===== src/rtl/wisc_pkg.sv =====
// Shared definitions for the decode-stage register scoreboard.
//   NUM_REGS  number of architectural registers (matches register_file depth)
//   REG_W     register id width
//   reg_id_t  register id type (SrcReg1/SrcReg2/DstReg)
//   reg_vec_t one bit per architectural register
//   decodeId  register id -> one-hot register vector
package wisc_pkg;

  localparam int NUM_REGS = 16;
  localparam int REG_W    = $clog2(NUM_REGS);

  typedef logic [REG_W-1:0]    reg_id_t;
  typedef logic [NUM_REGS-1:0] reg_vec_t;

  function automatic reg_vec_t decodeId(input reg_id_t id);
    reg_vec_t oneHot;
    oneHot     = '0;
    oneHot[id] = 1'b1;
    return oneHot;
  endfunction

endpackage


===== src/rtl/reg_scoreboard_if.sv =====
// Issue / writeback / status bundle between decode and the register scoreboard.
//   master : decode side, presents instructions and writebacks, sees the gate
//   slave  : scoreboard side
// Signals:
//   iss_valid, iss_src1, iss_src2, iss_use1, iss_use2, iss_dst, iss_wr
//                    instruction presented for issue
//   iss_ready        instruction may issue this cycle (0 = stall)
//   wb_valid, wb_reg writeback landing in register_file this cycle
//   busy_vec         bit i = register i has at least one pending write
//   sb_err           sticky error flag
interface reg_scoreboard_if;
  import wisc_pkg::*;

  logic     iss_valid;
  logic     iss_ready;
  reg_id_t  iss_src1;
  reg_id_t  iss_src2;
  logic     iss_use1;
  logic     iss_use2;
  reg_id_t  iss_dst;
  logic     iss_wr;
  logic     wb_valid;
  reg_id_t  wb_reg;
  reg_vec_t busy_vec;
  logic     sb_err;

  modport master (
    output iss_valid, iss_src1, iss_src2, iss_use1, iss_use2, iss_dst, iss_wr,
    output wb_valid, wb_reg,
    input  iss_ready, busy_vec, sb_err
  );

  modport slave (
    input  iss_valid, iss_src1, iss_src2, iss_use1, iss_use2, iss_dst, iss_wr,
    input  wb_valid, wb_reg,
    output iss_ready, busy_vec, sb_err
  );

endinterface


===== src/rtl/sb_entry.sv =====
// Pending-write counter for one architectural register.
//   clk   clock, state on rising edge
//   rst   synchronous active-high reset, clears the counter
//   inc   a write to this register issued this cycle
//   dec   a write to this register retired this cycle
//   busy  at least one write pending (from the registered count)
//   full  count at its maximum, 2**CNT_W-1
//   err   this cycle's event is illegal: retire with nothing pending, or
//         issue while full; the count holds in both cases
module sb_entry #(
  parameter int CNT_W = 2
) (
  input  logic clk,
  input  logic rst,
  input  logic inc,
  input  logic dec,
  output logic busy,
  output logic full,
  output logic err
);

  localparam logic [CNT_W-1:0] CNT_MAX = '1;

  logic [CNT_W-1:0] cnt;

  assign busy = (cnt != '0);
  assign full = (cnt == CNT_MAX);

  // A simultaneous issue and retire cancel out, so neither can be illegal.
  assign err = (dec & ~inc & ~busy) | (inc & ~dec & full);

  // NOTE: sequential state is written with non-blocking assignments only, so
  // every flop samples the pre-edge values regardless of block ordering.
  always_ff @(posedge clk) begin
    if (rst) begin
      cnt <= '0;
    end else if (inc & ~dec & ~full) begin
      cnt <= cnt + 1'b1;
    end else if (dec & ~inc & busy) begin
      cnt <= cnt - 1'b1;
    end
  end

endmodule


===== src/rtl/reg_scoreboard.sv =====
// Decode-stage issue gate in front of the register_file read ports.
// register_file has no write->read forwarding, so an instruction may only
// read a source once every write pending on it has landed. Each register has
// a small pending-write counter; the gate stalls on RAW hazards and when a
// destination counter is already saturated.
// Parameters:
//   CNT_W    pending-write counter width, up to 2**CNT_W-1 writes in flight
//   ZERO_R0  1 = register 0 is never tracked (never busy, never errors)
// Ports:
//   clk  clock, all state on rising edge
//   rst  synchronous active-high reset, discards all pending state
//   sb   issue/writeback/status bundle (slave side)
module reg_scoreboard
  import wisc_pkg::*;
#(
  parameter int CNT_W   = 2,
  parameter bit ZERO_R0 = 1'b0
) (
  input  logic             clk,
  input  logic             rst,
  reg_scoreboard_if.slave  sb
);

  // Bit 0 cleared when R0 is hardwired, so R0 events never reach its counter.
  localparam reg_vec_t TRACK_MASK = ~reg_vec_t'(ZERO_R0);

  reg_vec_t busyVec;
  reg_vec_t fullVec;
  reg_vec_t errVec;
  reg_vec_t incVec;
  reg_vec_t decVec;
  logic     issReady;
  logic     issFire;
  logic     sbErr;

  // Ready looks only at registered counter state: a writeback landing this
  // cycle does not unblock its readers until the next cycle.
  assign issReady = ~(sb.iss_use1 & busyVec[sb.iss_src1])
                  & ~(sb.iss_use2 & busyVec[sb.iss_src2])
                  & ~(sb.iss_wr   & fullVec[sb.iss_dst]);

  // NOTE: every signal assigned in always_comb gets a value on every path
  // (defaults first), otherwise synthesis infers a latch.
  always_comb begin
    issFire = sb.iss_valid & issReady;
    incVec  = '0;
    decVec  = '0;
    if (issFire & sb.iss_wr) begin
      incVec = decodeId(sb.iss_dst) & TRACK_MASK;
    end
    if (sb.wb_valid) begin
      decVec = decodeId(sb.wb_reg) & TRACK_MASK;
    end
  end

  for (genvar i = 0; i < NUM_REGS; i++) begin : gen_entry
    sb_entry #(
      .CNT_W (CNT_W)
    ) u_entry (
      .clk  (clk),
      .rst  (rst),
      .inc  (incVec[i]),
      .dec  (decVec[i]),
      .busy (busyVec[i]),
      .full (fullVec[i]),
      .err  (errVec[i])
    );
  end

  always_ff @(posedge clk) begin
    if (rst) begin
      sbErr <= 1'b0;
    end else if (|errVec) begin
      sbErr <= 1'b1;
    end
  end

  assign sb.iss_ready = issReady;
  // busyVec decodes the counter flops directly, so it moves one cycle after
  // the issue/retire that changed the count.
  assign sb.busy_vec  = busyVec;
  assign sb.sb_err    = sbErr;

endmodule


===== src/flat_wrapper.sv =====
// flat-port wrapper written by rule: the top's interface ports become plain ports
module reg_scoreboard_flat import wisc_pkg::*;
#(
  parameter int CNT_W   = 2,
  parameter bit ZERO_R0 = 1'b0
)
  (clk, rst, sb_iss_valid, sb_iss_src1, sb_iss_src2, sb_iss_use1, sb_iss_use2, sb_iss_dst, sb_iss_wr, sb_wb_valid, sb_wb_reg, sb_iss_ready, sb_busy_vec, sb_sb_err);
  reg_scoreboard_if sb_i ();
  input  logic clk;
  input  logic rst;
  input wire logic [$bits(sb_i.iss_valid)-1:0] sb_iss_valid;
  input wire logic [$bits(sb_i.iss_src1)-1:0] sb_iss_src1;
  input wire logic [$bits(sb_i.iss_src2)-1:0] sb_iss_src2;
  input wire logic [$bits(sb_i.iss_use1)-1:0] sb_iss_use1;
  input wire logic [$bits(sb_i.iss_use2)-1:0] sb_iss_use2;
  input wire logic [$bits(sb_i.iss_dst)-1:0] sb_iss_dst;
  input wire logic [$bits(sb_i.iss_wr)-1:0] sb_iss_wr;
  input wire logic [$bits(sb_i.wb_valid)-1:0] sb_wb_valid;
  input wire logic [$bits(sb_i.wb_reg)-1:0] sb_wb_reg;
  output wire logic [$bits(sb_i.iss_ready)-1:0] sb_iss_ready;
  output wire logic [$bits(sb_i.busy_vec)-1:0] sb_busy_vec;
  output wire logic [$bits(sb_i.sb_err)-1:0] sb_sb_err;
  assign sb_i.iss_valid = sb_iss_valid;
  assign sb_i.iss_src1 = sb_iss_src1;
  assign sb_i.iss_src2 = sb_iss_src2;
  assign sb_i.iss_use1 = sb_iss_use1;
  assign sb_i.iss_use2 = sb_iss_use2;
  assign sb_i.iss_dst = sb_iss_dst;
  assign sb_i.iss_wr = sb_iss_wr;
  assign sb_i.wb_valid = sb_wb_valid;
  assign sb_i.wb_reg = sb_wb_reg;
  assign sb_iss_ready = sb_i.iss_ready;
  assign sb_busy_vec = sb_i.busy_vec;
  assign sb_sb_err = sb_i.sb_err;
  reg_scoreboard #(.CNT_W(CNT_W), .ZERO_R0(ZERO_R0)) u_core (.clk(clk), .rst(rst), .sb(sb_i));
endmodule

===== config.mk =====
export PLATFORM = ihp-sg13g2
export DESIGN_NAME = reg_scoreboard_flat
export DESIGN_NICKNAME = d
export VERILOG_FILES = /design/src/rtl/wisc_pkg.sv /design/src/rtl/reg_scoreboard_if.sv /design/src/rtl/sb_entry.sv /design/src/rtl/reg_scoreboard.sv /design/src/flat_wrapper.sv
export SDC_FILE = /design/constraint.sdc
export NUM_CORES = 1
export LEC_CHECK = 0
export BUFFER_PORTS_ARGS = -buffer_cell sg13g2_buf_2
export CAP_MARGIN = 20
export CORE_AREA = 20 20 126 129
export CTS_BUF_LIST = sg13g2_buf_4
export DETAILED_ROUTE_END_ITERATION = 16
export DIE_AREA = 0 0 146 149
export PLACE_DENSITY_LB_ADDON = 0.08
export SLEW_MARGIN = 30
export SYNTH_ARGS = -nofsm -noshare
export SYNTH_HDL_FRONTEND = slang
export SYNTH_HIERARCHICAL = 1
export SYNTH_SLANG_ARGS = --single-unit

===== constraint.sdc =====
create_clock -name clk -period 2.4 [get_ports clk]
set_input_delay 0 -clock clk [delete_from_list [all_inputs] [get_ports clk]]
set_output_delay 0 -clock clk [all_outputs]
set_load 0.01 [all_outputs]

==> out/metrics.cfg, run 1 <==
[worst_setup_path]
cp_max_fo = 7
critPathLaunchType = flip-flop
reg2reg_to = u_core/sb.sb_err
cp_data_arrival_time_ns = 2.34
r2r-start = u_core/gen_entry[5].u_entry/cnt[1]
criticalPathCategory = flip-flop to flip-flop
worst-r2r-cell-count = 13
setup.worst_path.start = u_core/gen_entry[5].u_entry/cnt[1]
reg2reg_slack_ns = 0.17
crit_path_end_kind = flip-flop
required_ns = 2.51

[finish]
final_common_cell = o21ai_1
mostFrequentLayoutCells = o21ai_1 (48), buf_2 (42), nand2_1 (37), buf_1 (35)
fin_area_um2 = 6610
area_growth_syn_to_layout_pct = 13.7
final_core_util_pct = 59.1
drive_gt1_share_pct = 17.2
n_antenna_cell = 0
fin_nets = 531

[grt]
grt_max_degree = 9
grt_overflow = 0
grt_usage_pct = 8.22
grt_pass1_wl_um = 20000
grt_pass1_vias = 3119
antenna_found_initial = 0

[yosys]
synth_area_per_cell_um2 = 14.0
synth_xor_area_share_pct = 0
ys_seq_area_share_pct = 27.8
synth_comb_area_leader = simple AND/OR/NAND/NOR gates
synthMuxAreaShare_pct = 11.1
synth_cell_type_count = 29
synth_cells = 414
ys_seq_elements = 33
ys.warnings.count = 20
synth_compound_area_share_pct = 19.4
synth_top_cell_by_area = dfrbpq_1
synth.top_cells.by_area = dfrbpq_1 (28%), mux4_1 (9.8%), a221oi_1 (8.2%), o21ai_1 (7.5%), nand2_1 (4.6%)
synth_area_um2 = 5810
synthSimpleGateAreaFrac_pct = 34.7
synth_top_area_share_pct = 27.8

[floorplan]
io_pins = 41
core-area_um2 = 11200
dieArea_um2 = 21800
die_height_um = 149
std_cell_rows = 28
start_util_pct = 52.0
die_width_um = 146
nWellTaps = 0

[sta]
finalClockSkew_ns = 0.00482
finalHoldViolations = 0
drv_fanout = 0
slew_headroom_pct = 84.7
fin_crit_sh_pct = 92.9
tightest_slew_ns = 0.382
hold_slack_ns = 0.142
slew_violations = 0
finalSetupViolCount = 0
fin_crit_ns = 2.23
clock.fmax_ghz = 0.449

[clocking]
cts.repair.resized = 0
path_clk_slew_ns = 0.04
clkLatencyLatePin_ns = 0.23
htreeDepth = 3
cts_root_buf = buf_4
cts_buffers = 9
clock_sinks = 33
tritoncts = built
clock_tree.buffer_depth = 2

[outcome]
status = finished clean

[drt]
dr.pass1.iters = 4
via_count = 3287
vias_per_cell = 6.41
route.detailed.drc = 0
ant_nets = 0
wire_per_inst_um = 25.8
drt-total-wl_um = 13200
drtIter0Drc = 186

[hold_path]
hold_end = u_core/gen_entry[1].u_entry/cnt[0]
worstHoldPathCells = 4
hold_path.class = primary input to flip-flop
min_from = sb_wb_reg[3]

[job]
cap_violations = 0

[power]
power_density_nw_per_um2 = 181
max-vdd-ir-drop_mv = 2.68
p_leak_uw = 0.306

[placed_design]
routabilityCongestion = 0.493
port_buffers = 40
placed_area_um2 = 6300
detailed_place_hpwl_um = 10600

==> worst max-delay path, stage by stage (launching register included) <==
cell,delay [ns]
dfrbpq_1,0.22
or2_1,0.15
buf_1,0.12
mux2_1,0.14
a22oi_1,0.11
a21oi_2,0.15
buf_1,0.13
a221oi_1,0.28
nand2b_2,0.18
o21ai_1,0.09
nor4_1,0.19
nand4_1,0.15
nor4_1,0.14
nor2_1,0.06
==> cells in the mapped netlist <==
cell	n
a21oi_1	18
mux2_2	2
nand3_1	4
a221oi_1	33
a22oi_1	2
or4_1	4
nand2b_1	21
nand4_1	13
inv_1	22
nand2b_2	16
nor2b_1	3
dfrbpq_1	33
a21oi_2	2
buf_4	4
tiehi	17
nand3b_1	17
buf_1	2
nor3_1	6
nand2_1	37
or2_1	17
buf_8	2
nor2_1	33
mux2_1	2
nor4_1	4
mux4_1	15
o21ai_1	48
and2_1	17
nor2b_2	16
buf_2	4
==> area by class of cell <==
type	instances	area, µm²
clock buffers	9	131
clock inverters	7	38.1
fillers	644	4570
inverters	22	120
multi-input cells	330	3800
flip-flops and latches	33	1620
tie cells	33	240
repair buffers	79	666
==> state kept, by name (all words and copies together) (netlist names) <==
register / count
u_core/gen_entry.u_entry/cnt: 32
u_core/sb.sb_err: 1
==> metal layers <==
metal   up-vias  track usage [%]  wire length (µm)
Metal1     1691                -                 -
Metal2     1490             21.3              6790
Metal3      106             12.7              5750
Metal4        0                0               700
Metal5        -                0                 0
==> worst max-delay path by stage <==
| stage | slack, ns | end | cells after the start |
|---|---|---|---|
| 6_report | 0.17 | u_core/sb.sb_err | 13 |
| 5_1_grt | -0.009 | u_core/sb.sb_err | 12 |
| 4_1_cts | 0.06 | u_core/sb.sb_err | 12 |
| 3_5_place_dp | 0.09 | u_core/sb.sb_err | 12 |
| 3_3_place_gp | 0.12 | u_core/sb.sb_err | 12 |
| 2_1_floorplan | 0.54 | u_core/sb.sb_err | 12 |
==> cells by family after synthesis <==
kind of cell,count (synthesis)
flops,33
simple gates,208
mux,19
other cells,17
buf+inv,34
compound gates,103
==> report_power, final <==
group          switching [µW]  internal, µW  total, µW
Sequential               3.36           748        751
Clock                     152           146        299
Combinational            76.8          66.9        144
Total                     232           961       1190
==> per-stage QoR <==
stage	setup WS, ns	TNS (ns)	power, µW	instances
6_report	0.170	0	1190	513
2_1_floorplan	0.543	0	852	430
4_1_cts	0.0647	0	1190	497
3_3_place_gp	0.121	0	897	480
3_5_place_dp	0.0919	0	898	480
5_1_grt	-0.00895	-0.00895	1230	513
==> timing repair <==
item	4_1_cts	5_1_grt
endpoints found under the hold margin	1	0
setup buffers	0	16
hold buffers	1	0
setup endpoints to repair	0	1
Power figures use the tool's default switching activity.
==> run 2, diff against run 1 <==
- clock period: 2.4 -> 2.9 ns (I/O delays scaled with it)
==> run 2 against run 1 <==
Net effect:
- global-route usage down 0.29 points
- first-iteration DRC count up 7.0%
- largest cell class unchanged
- clock skew up 0.0017 ns
==> out/metrics.cfg, run 2 (synthesis gave the netlist of run 1 again) <==
[outcome]
status = finished clean

[drt]
dr.pass1.iters = 4
vias_per_cell = 6.47
drtIter0Drc = 199
drt-total-wl_um = 12600
ant_nets = 0
wire_per_inst_um = 25.6
via_count = 3189
route.detailed.drc = 0

[finish]
mostFrequentLayoutCells = o21ai_1 (48), buf_2 (40), nand2_1 (37)
regMostFlops = u_core/gen_entry.u_entry/cnt
drive_gt1_share_pct = 17.2
fin_nets = 511
fillCellCount = 638
area_growth_syn_to_layout_pct = 11.0
n_antenna_cell = 0
final_common_cell = o21ai_1
largest_reg_flops = 32
fin_cells = 493

[placed_design]
placed_cells = 476
detailed_place_hpwl_um = 10300
port_buffers = 40
routabilityCongestion = 0.510

[sta]
finalSetupViolCount = 0
finalHoldViolations = 0
slew_violations = 0
finalClockSkew_ns = 0.00648
drv_fanout = 0
finalSetupTns_ns = 0
tightest_slew_ns = 0.336
clock.fmax_ghz = 0.434
rsz0062_at_grt = false
slew_headroom_pct = 86.6
fin_crit_sh_pct = 79.5
fin_crit_ns = 2.31

[floorplan]
dieArea_um2 = 21800
start_util_pct = 52.0
nWellTaps = 0
io_pins = 41
std_cell_rows = 28
die_width_um = 146
die_height_um = 149
core-area_um2 = 11200

[worst_setup_path]
cp_data_arrival_time_ns = 2.41
required_ns = 3.01
setup.worst_path.start = u_core/gen_entry[4].u_entry/cnt[1]
criticalPathCategory = flip-flop to flip-flop
crit_path_end_kind = flip-flop
r2r-start = u_core/gen_entry[4].u_entry/cnt[1]
cp_max_fo = 8
critPathLaunchType = flip-flop

[clocking]
htreeDepth = 3
clock_tree.buffer_depth = 2
cts_root_buf = buf_4
cts.repair.resized = 0
clock_sinks = 33
tritoncts = built
path_clk_slew_ns = 0.04
clkLatencyLatePin_ns = 0.22
cts_buffers = 9

[grt]
grt_usage_pct = 7.94
gr-usage-metal2_pct = 19.8
grt_pass1_vias = 3122
top_usage_layer = Metal2
grt_pass1_wl_um = 19500
grtUsagemetal3_pct = 12.9
antenna_found_initial = 0
grt_overflow = 0
globalRoutemetal4Util_pct = 0
grt_max_degree = 9

[power]
power_density_nw_per_um2 = 152
p_leak_uw = 0.318
max-vdd-ir-drop_mv = 1.36

[job]
cap_violations = 0

[hold_path]
min_from = sb_wb_reg[3]
hold_path.class = primary input to flip-flop

run 2: critical path, cell delays in order, from the launching register on:
cell	delay, ns
dfrbpq_1	0.22
or2_1	0.19
mux4_1	0.21
nand2b_1	0.04
nand3_1	0.13
buf_1	0.17
a221oi_1	0.33
nand2b_2	0.19
o21ai_1	0.10
nor4_1	0.24
nand4_1	0.16
nor4_1	0.16
nor2_1	0.06
run 2: area by class of cell:
class,count,area (µm²),share of cell area (%)
tie cells,33,240,3.71
repair buffers,59,510,7.90
clock inverters,7,38.1,0.591
flip-flops and latches,33,1620,25.1
clock buffers,9,131,2.03
multi-input cells,330,3800,58.8
inverters,22,120,1.86
run 2: repair_timing:
item / CTS / global route
hold buffers: 1 / 0
hold endpoints to repair: 6 / 0
setup buffers: 0 / 0
run 2: through the flow:
| step | area (µm²) | util [%] | setup slack [ns] | power (µW) | hold slack [ns] |
|---|---|---|---|---|---|
| detailed placement | 6270 | 56.1 | 0.604 | 742 | 0.215 |
| finish | 6450 | 57.7 | 0.594 | 979 | 0.134 |
| CTS | 6450 | 57.7 | 0.585 | 988 | 0.115 |
| floorplan | 5930 | - | 1.04 | 706 | 0.0527 |
| global route | 6450 | 57.7 | 0.437 | 1020 | 0.127 |
| global placement | 6270 | 56.1 | 0.607 | 741 | 0.209 |
run 2: metal layers:
layer	routed length, µm	up-vias
Metal1	-	1661
Metal2	6460	1440
Metal3	5630	86
Metal4	529	2
Metal5	4	-
run 2: final timing paths:
| kind | endpoint | slack, ns | depth (start not counted) |
|---|---|---|---|
| min | u_core/gen_entry[0].u_entry/cnt[0] | 0.13 | 4 |
| max reg2reg | u_core/sb.sb_err | 0.59 | 12 |
| min reg2reg | u_core/gen_entry[11].u_entry/cnt[0] | 0.33 | 1 |
| max | u_core/sb.sb_err | 0.59 | 12 |
run 2: report_power, final:
group	switching, µW	total [µW]	internal (µW)
Clock	121	243	121
Sequential	2.47	622	619
Combinational	61.6	114	52.8
Total	185	979	793
==> run 3, diff against run 2 <==
- ABC_AREA: not set -> 1
- CORE_AREA: 20 20 126 129 -> 20 20 133 136
- DIE_AREA: 0 0 146 149 -> 0 0 153 156
- clock period: 2.9 -> 2.1 ns (I/O delays scaled with it)
==> run 3 against run 2 <==
Net effect:
- synthesized cell count is 47% higher
- combinational power increased by 45%
- synthesized area is 12% higher
- register-to-register slack lost 0.59 ns
- power is 40% higher
- clock-buffer cell count unchanged
- first-iteration DRC count up 27%
- core utilization is 4.1 points higher
- critical path type unchanged
- clock power is 44% higher
==> out/metrics.cfg, run 3 <==
[yosys]
synth_cell_type_count = 25
synthSimpleGateAreaFrac_pct = 49.1
yosys-top-cells-count = nand2_1 (113), inv_1 (86), nand2_2 (83)
synth_cells = 607
synth_compound_area_share_pct = 8.22
synth_ff_type = dfrbpq_1
synthMuxAreaShare_pct = 0
synth_top_area_share_pct = 24.8
synth_comb_area_leader = simple AND/OR/NAND/NOR gates
synth_area_per_cell_um2 = 10.8
ys_seq_area_share_pct = 24.8
ys.warnings.count = 20
yosysMostFrequentCell = nand2_1
synth_area_um2 = 6530
synth_top_cell_by_area = dfrbpq_1
ys_seq_elements = 33
synth.top_cells.by_area = dfrbpq_1 (25%), nand2_2 (14%), nand2_1 (13%), inv_1 (7.2%), nand3_1 (6.4%)
synth_xor_area_share_pct = 0

[sta]
slew_violations = 0
clock.fmax_ghz = 0.477
finalSetupViolCount = 0
fin_crit_ns = 2.10
tightest_slew_ns = 0.331
worst_slack_ns = 0.00197
drv_fanout = 0
slew_headroom_pct = 86.8
rsz0062_at_grt = true
finalHoldViolations = 0
fin_crit_sh_pct = 99.9
finalClockSkew_ns = 0.00676

[power]
power_frac_seq_pct = 62.6
switching_power_uw = 289
combinationalPowerShare_pct = 12.0
power.internal_uw = 1080
max-vdd-ir-drop_mv = 5.66
switching_share_pct = 21.0
p_leak_uw = 0.323
clock_power_share_pct = 25.5
power_density_nw_per_um2 = 180

[placed_design]
dp_slack_ns = -0.179
port_buffers = 40
detailed_place_hpwl_um = 11400
placed_cells = 686
routabilityCongestion = 0.499

[finish]
multiInputGateArea_um2 = 3860
fillCellCount = 743
fin_nets = 751
regArea_um2 = 1650
area_growth_syn_to_layout_pct = 17.1
regMostFlops = u_core/gen_entry.u_entry/cnt
n_antenna_cell = 0
fin_cells = 733
largest_reg_flops = 32
final_common_cell = nand2_1
mostFrequentLayoutCells = nand2_1 (111), inv_1 (88), nand2_2 (85), buf_1 (54), inv_2 (53)
drive_gt1_share_pct = 36.2

[floorplan]
io_pins = 41
die_height_um = 156
std_cell_rows = 29
start_util_pct = 52.8
nWellTaps = 0
dieArea_um2 = 23900
die_width_um = 153
core-area_um2 = 12400

[worst_setup_path]
critPathLaunchType = flip-flop
cp_data_arrival_time_ns = 2.21
max_stage_delay_ns = 0.20
cpMostUsedCell = nand2_1
crit_path_end_kind = flip-flop
worst-r2r-cell-count = 22
criticalPathCategory = flip-flop to flip-flop
required_ns = 2.21
cp_max_fo = 7
slowest_stage = dfrbpq_2
crit_chain = inv_2 -> nand2_2 -> inv_2 -> buf_1 -> nand2_1 -> nand3_1 -> nand2_1 -> nand2_1 -> nand3b_1 -> nor2b_1 -> nor2_2 -> nand3_1 -> buf_4 -> buf_1 -> nor3_2 -> nor2_2 -> inv_1 -> o21ai_1 -> nor4_2 -> nand2_1 -> nor4_2 -> a21oi_1

[clocking]
cts_root_buf = buf_4
clock_tree.buffer_depth = 2
clock_sinks = 33
htreeDepth = 3
clkLatencyLatePin_ns = 0.24
cts_buffers = 9
tritoncts = built
path_clk_slew_ns = 0.05
ctsHoldBuffers = 0

[grt]
grt_pass1_wl_um = 22100
grt_pass1_vias = 3709
antenna_found_initial = 0
grt_overflow = 0
grt_usage_pct = 8.09
grt_max_degree = 9

[drt]
ant_nets = 0
drtIter0Drc = 252
wire_per_inst_um = 19.2
vias_per_cell = 5.23
route.detailed.drc = 0
drt-total-wl_um = 14100
via_count = 3833
dr.pass1.iters = 4

[outcome]
status = finished clean

[hold_path]
hold_path.class = primary input to flip-flop
worstHoldPathCells = 4

[job]
cap_violations = 0

-- run 3: critical path, delay by kind of cell (launching register included) --
family | cells | cell delay, ns
AOI/OAI and AO/OA | 2 | 0.22
DFF | 1 | 0.20
and+or+nand+nor | 14 | 1.14
buffers and inverters | 6 | 0.40
-- run 3: final timing paths --
kind	from	to	slack, ns
worst max-delay path	u_core/gen_entry[2].u_entry/cnt[1]	u_core/sb.sb_err	0.002
worst min-delay path	rst	u_core/gen_entry[5].u_entry/cnt[0]	0.02
worst min register to register	u_core/gen_entry[5].u_entry/cnt[0]	u_core/gen_entry[5].u_entry/cnt[1]	0.34
worst max register to register	u_core/gen_entry[2].u_entry/cnt[1]	u_core/sb.sb_err	0.002
-- run 3: per-layer routing --
layer   vias to the layer above  GRT usage, %  wire length, µm
Metal4                        0         0.273              507
Metal3                       87          12.8             6120
Metal5                        -             0                0
Metal2                     1669          20.3             7430
Metal1                     2077             -                -
-- run 3: metrics by stage --
step | hold slack (ns) | area [µm²] | total power [µW] | setup TNS, ns | util (%)
2_1_floorplan | 0.0527 | 6650 | 967 | 0 | -
3_3_place_gp | 0.262 | 7050 | 1010 | -0.147 | 57.1
3_5_place_dp | 0.260 | 7050 | 1010 | -0.179 | 57.1
4_1_cts | 0.0202 | 7480 | 1380 | -0.000390 | 60.5
5_1_grt | 0.0197 | 7650 | 1440 | -0.234 | 61.8
6_report | 0.0183 | 7650 | 1370 | 0 | 61.8
-- run 3: logic make-up (layout without fill, tap and decap cells) --
logic type,after synthesis,after routing
other,17,33
AO/OA/AOI/OAI,59,59
flip-flops,33,33
buffers and inverters,145,255
AND/OR/NAND/NOR,353,353
-- run 3: power groups by stage --
stage / combinational, µW / sequential (µW) / clock, µW
detailed placement: 140 / 869 / 0
global placement: 140 / 869 / 0
CTS: 154 / 858 / 365
floorplan: 98.9 / 868 / 0
finish: 165 / 859 / 350
global route: 182 / 858 / 399
-- run 3: timing repair --
| item | in CTS | in global routing |
|---|---|---|
| gates resized for setup | 24 | 24 |
| setup endpoints to repair | 1 | 3 |
| setup buffers | 21 | 12 |
| pin swaps | 13 | 18 |
-- run 3: cell type report --
| type | count | area share [%] |
|---|---|---|
| Clock inverter | 7 | 0.498 |
| Multi-Input combinational cell | 412 | 50.5 |
| Inverter | 137 | 11.4 |
| Timing Repair Buffer | 102 | 11.2 |
| Sequential cell | 33 | 21.5 |
| Tie cell | 33 | 3.13 |
| Clock buffer | 9 | 1.71 |
